### src/rtl/uart_tx_fifo.sv
// Transmit byte FIFO plus launch sequencer for the UART transmitter.
// Bytes written on wr_en are queued in a circular buffer. They are then handed to the
// transmitter one at a time through the tx_start/tx_din/tx_done handshake.
module uart_tx_fifo #(
    parameter int unsigned DEPTH      = 16,
    parameter int unsigned DATA_WIDTH = 8
) (
    input  logic                         tx_clk,
    input  logic                         tx_rst,
    input  logic                         wr_en,
    input  logic [DATA_WIDTH-1:0]        wr_data,
    output logic                         full,
    output logic                         empty,
    output logic [$clog2(DEPTH+1)-1:0]   count,
    output logic                         overflow,
    output logic                         busy,
    output logic                         tx_start,
    output logic [DATA_WIDTH-1:0]        tx_din,
    input  logic                         tx_done
);

    localparam int unsigned PtrW = $clog2(DEPTH);
    localparam int unsigned CntW = $clog2(DEPTH + 1);

    typedef enum logic [1:0] {
        StIdle,
        StStart,
        StWaitDone,
        StWaitLow
    } state_e;

    state_e                state_q, state_d;
    logic [PtrW-1:0]       rd_ptr_q, rd_ptr_d;
    logic [PtrW-1:0]       wr_ptr_q, wr_ptr_d;
    logic [CntW-1:0]       count_q, count_d;
    logic [DATA_WIDTH-1:0] tx_din_q, tx_din_d;
    logic                  overflow_q, overflow_d;
    logic [DATA_WIDTH-1:0] mem [DEPTH];

    logic push;
    logic pop;

    // Flags are decoded from the registered count, so a pop never frees space in its own cycle
    assign full     = (count_q == CntW'(DEPTH));
    assign empty    = (count_q == '0);
    assign count    = count_q;
    assign overflow = overflow_q;
    assign tx_start = (state_q == StStart);
    assign tx_din   = tx_din_q;
    assign busy     = (state_q != StIdle) || !empty;

    assign push = wr_en && !full;

    // Launch sequencer next state; the pop happens on the IDLE -> START transition
    always_comb begin
        state_d = state_q;
        pop     = 1'b0;
        unique case (state_q)
            StIdle: begin
                if (!empty) begin
                    pop     = 1'b1;
                    state_d = StStart;
                end
            end
            StStart: begin
                state_d = StWaitDone;
            end
            StWaitDone: begin
                if (tx_done) begin
                    state_d = StWaitLow;
                end
            end
            StWaitLow: begin
                // A stretched done level must drop before the next byte can launch
                if (!tx_done) begin
                    state_d = StIdle;
                end
            end
        endcase
    end

    // Pointer, occupancy, output byte and overflow next-state
    always_comb begin
        rd_ptr_d   = rd_ptr_q;
        wr_ptr_d   = wr_ptr_q;
        count_d    = count_q;
        tx_din_d   = tx_din_q;
        overflow_d = wr_en && full;
        if (push) begin
            wr_ptr_d = wr_ptr_q + PtrW'(1);
        end
        if (pop) begin
            rd_ptr_d = rd_ptr_q + PtrW'(1);
            tx_din_d = mem[rd_ptr_q];
        end
        if (push && !pop) begin
            count_d = count_q + CntW'(1);
        end else if (pop && !push) begin
            count_d = count_q - CntW'(1);
        end
    end

    // State registers with synchronous reset
    always_ff @(posedge tx_clk) begin
        if (tx_rst) begin
            state_q    <= StIdle;
            rd_ptr_q   <= '0;
            wr_ptr_q   <= '0;
            count_q    <= '0;
            tx_din_q   <= '0;
            overflow_q <= 1'b0;
        end else begin
            state_q    <= state_d;
            rd_ptr_q   <= rd_ptr_d;
            wr_ptr_q   <= wr_ptr_d;
            count_q    <= count_d;
            tx_din_q   <= tx_din_d;
            overflow_q <= overflow_d;
        end
    end

    // Storage array; contents need no reset since count gates every read
    always_ff @(posedge tx_clk) begin
        if (!tx_rst && push) begin
            mem[wr_ptr_q] <= wr_data;
        end
    end

endmodule

### config.mk
export PLATFORM = asap7
export DESIGN_NAME = uart_tx_fifo
export DESIGN_NICKNAME = d
export VERILOG_FILES = /design/src/rtl/uart_tx_fifo.sv
export SDC_FILE = /design/constraint.sdc
export NUM_CORES = 1
export LEC_CHECK = 0
export BUFFER_PORTS_ARGS = -buffer_cell BUFx2_ASAP7_75t_R
export CORE_ASPECT_RATIO = 1.75
export CORE_MARGIN = 1.2
export CORE_UTILIZATION = 45
export CORNER = BC
export DETAILED_ROUTE_END_ITERATION = 10
export PLACE_DENSITY = 0.64
export SETUP_SLACK_MARGIN = 30.0
export SYNTH_ARGS = -nofsm -noshare
export SYNTH_HDL_FRONTEND = slang
export SYNTH_SLANG_ARGS = --single-unit
export TNS_END_PERCENT = 30
### constraint.sdc
# times in ps, capacitances in fF
create_clock -name tx_clk -period 450 [get_ports tx_clk]
set_input_delay 22.5 -clock tx_clk [delete_from_list [all_inputs] [get_ports tx_clk]]
set_output_delay 22.5 -clock tx_clk [all_outputs]
set_load 3 [all_outputs]
==> impl_metrics.env <==
export IMPL_mostFrequentLayoutCells="DFFHQNx1 (151), AO21x1 (122), NOR2x1 (108)"
export IMPL_layout_commonest_cell="DFFHQNx1"
export IMPL_finalCriticalPeriod_ps=295
export IMPL_ir_worst_vdd_uv=4080
export IMPL_cts_tree="built"
export IMPL_die_w_um=14.1
export IMPL_yosysTopAreaCell="DFFHQNx1"
export IMPL_cts_repair_resized=0
export IMPL_cts_buffers=17
export IMPL_synthCells=830
export IMPL_dp_hpwl_um=1610
export IMPL_grt_usage=0.0915
export IMPL_io_buffers=29
export IMPL_max_freq_ghz=3.39
export IMPL_grt_pass1_wl_um=3540
export IMPL_cp_required_ps=504
export IMPL_clk_pin_slew_ps=12
export IMPL_preCtsSetupSlack_ps=163
export IMPL_place_inst=938
export IMPL_finalPower_mw=2.02
export IMPL_maxSlewViolCount=0
export IMPL_fin_nets=837
export IMPL_setup_viol=0
export IMPL_wire_per_inst_um=2.42
export IMPL_synth_seq_area_share=0.412
export IMPL_die_height_um=22.9
export IMPL_placed_area_um2=105
export IMPL_drt_initial_drc_count=123
export IMPL_async_reset_ff_frac=0
export IMPL_ios=30
export IMPL_syn2layout_area_growth_pct=4.09
export IMPL_fin_skew_ps=3.72
export IMPL_critPathLaunchType="register"
export IMPL_final_hold_violation_count=0
export IMPL_netlist_cell_type_count=35
export IMPL_cp_end_kind="register"
export IMPL_clockBufferDepth=2
export IMPL_grt_max_degree=46
export IMPL_maxCapViolCount=0
export IMPL_die_area_um2=322
export IMPL_crit_fanout=41
export IMPL_leakage_nw=70.6
export IMPL_antenna_cells=0
export IMPL_synth_area_um2=108
export IMPL_synth_top_cell_area_share=0.412
export IMPL_wl_um=2390
export IMPL_gr_total_overflow=0
export IMPL_pwr_density_cell_nw_per_um2=18000
export IMPL_cp_arrival_ps=349
export IMPL_worstSkewPairLatency_ps=63
export IMPL_fin_ws_ps=155
export IMPL_cts_htree_levels=4
export IMPL_stdcell_count=987
export IMPL_gp_congestion=0.572
export IMPL_layout_drive_gt1_share=0.270
export IMPL_ys_ff_latch=152
export IMPL_rows=75
export IMPL_fin_crit_sh=0.655
export IMPL_initial_core_util=0.458
export IMPL_viasPerCell=7.18
export IMPL_cts_root_buf="BUFx4"
export IMPL_drtPass1Iterations=4
export IMPL_ys_flop_type="DFFHQNx1"
export IMPL_design_area_um2=112
export IMPL_grt_pass1_vias=6409
export IMPL_core_area_um2=235
export IMPL_status="completed"
export IMPL_tightest_slew_ps=150
export IMPL_ant_nets=0
export IMPL_synth_warnings=1
export IMPL_cts_sinks=152
export IMPL_postSynthAreaPerCell_um2=0.130
export IMPL_drcViolationCount=0
export IMPL_hp_class="input port to register"
export IMPL_via_count=7083
export IMPL_critPathKind="register to register"
export IMPL_synth_area_top_cells="DFFHQNx1 (41%), AO21x1 (9.9%), NOR2x1 (8.8%), OA211x2 (8.0%), NAND2x1 (5.4%)"
export IMPL_relSlewSlack=0.532
export IMPL_syn_nets=843
export IMPL_rsz0062_at_grt="no"
export IMPL_fin_tns_setup_ps=0
-- layer usage --
layer  global-route usage  vias to the layer above  routed length, um
M2                  0.173                     3907                814
M6                      0                        0                  0
M7                      0                        -                  0
M5                 0.0295                        0                 63
M4                 0.0190                       42                141
M1                      -                     2799                  -
M3                  0.216                      335               1370
-- Yosys cell counts (3+ instances only) --
library cell  instances
DFFHQNx1            152
AND3x1               26
BUFx12f              10
AO21x1              122
OR3x1                 9
XNOR2x2               6
BUFx3                 6
AND4x2                5
BUFx6f               19
BUFx4f                6
OA211x2              74
INVx1                88
OR4x1                 3
OA33x2               16
NAND2x1              67
AO21x2               18
AND4x1               24
AND2x2               10
OR2x2                 5
BUFx2                35
OAI21x1               6
NOR2x1              108
-- power breakdown --
| group | internal [mW] | switching (mW) | total, mW | leakage, nW |
|---|---|---|---|---|
| registers | 0.682 | 0.0935 | 0.776 | 21.7 |
| clock network | 0.306 | 0.198 | 0.504 | 4.84 |
| logic | 0.394 | 0.347 | 0.741 | 44.0 |
| total | 1.38 | 0.639 | 2.02 | 70.6 |
-- stage by stage --
step | hold slack [ps] | util
floorplan | 17.2 | -
global placement | 37.6 | 0.449
detailed placement | 38.1 | 0.449
CTS | 1.96 | 0.476
global route | 3.60 | 0.477
finish | 7.62 | 0.477
-- cells by family after synthesis --
group	synth area share
AND/OR/NAND/NOR	0.224
XOR/XNOR	0.00894
buffers and inverters	0.122
adder cells (fa/ha/maj)	0.00312
flip-flops	0.412
AO/OA/AOI/OAI	0.230
-- final timing paths --
path | slack, ps | from | to | depth (start not counted)
worst max-delay path | 155 | count[0] | count[3] | 11
worst max register to register | 155 | count[0] | count[3] | 11
worst min register to register | 45 | mem[6][5] | mem[6][5] | 2
worst min-delay path | 8 | wr_data[4] | mem[11][4] | 3
-- cell type report --
class / count / area, um^2
flip-flops and latches: 152 / 44.4
multi-input cells: 513 / 50.2
clock buffers: 28 / 5.03
repair buffers: 51 / 3.85
inverters: 89 / 3.91
well taps: 150 / 4.37
fillers: 1221 / 123
clock inverters: 4 / 0.292
-- sequential cells by signal (all words and copies together) (netlist names) --
name / cells
count: 5
mem: 128
overflow: 1
rd_ptr_q: 4
state_q: 2
tx_din: 8
wr_ptr_q: 4
-- critical path: stages, from the launching register on --
cell,delay (ps)
DFFHQNx1,56
AND4x2,41
AOI21x1,9
BUFx3,33
AND2x2,33
MAJx2,22
FAx1,19
INVx1,9
AND3x1,15
OR3x1,23
AOI21x1,8
BUFx2,13
-- repair_timing --
item / 4_1_cts / 5_1_grt
hold endpoints to repair: 93 / 1
hold buffers: 16 / 1
setup buffers: 0 / 0
No activity file was read; power rests on OpenSTA's default activity.
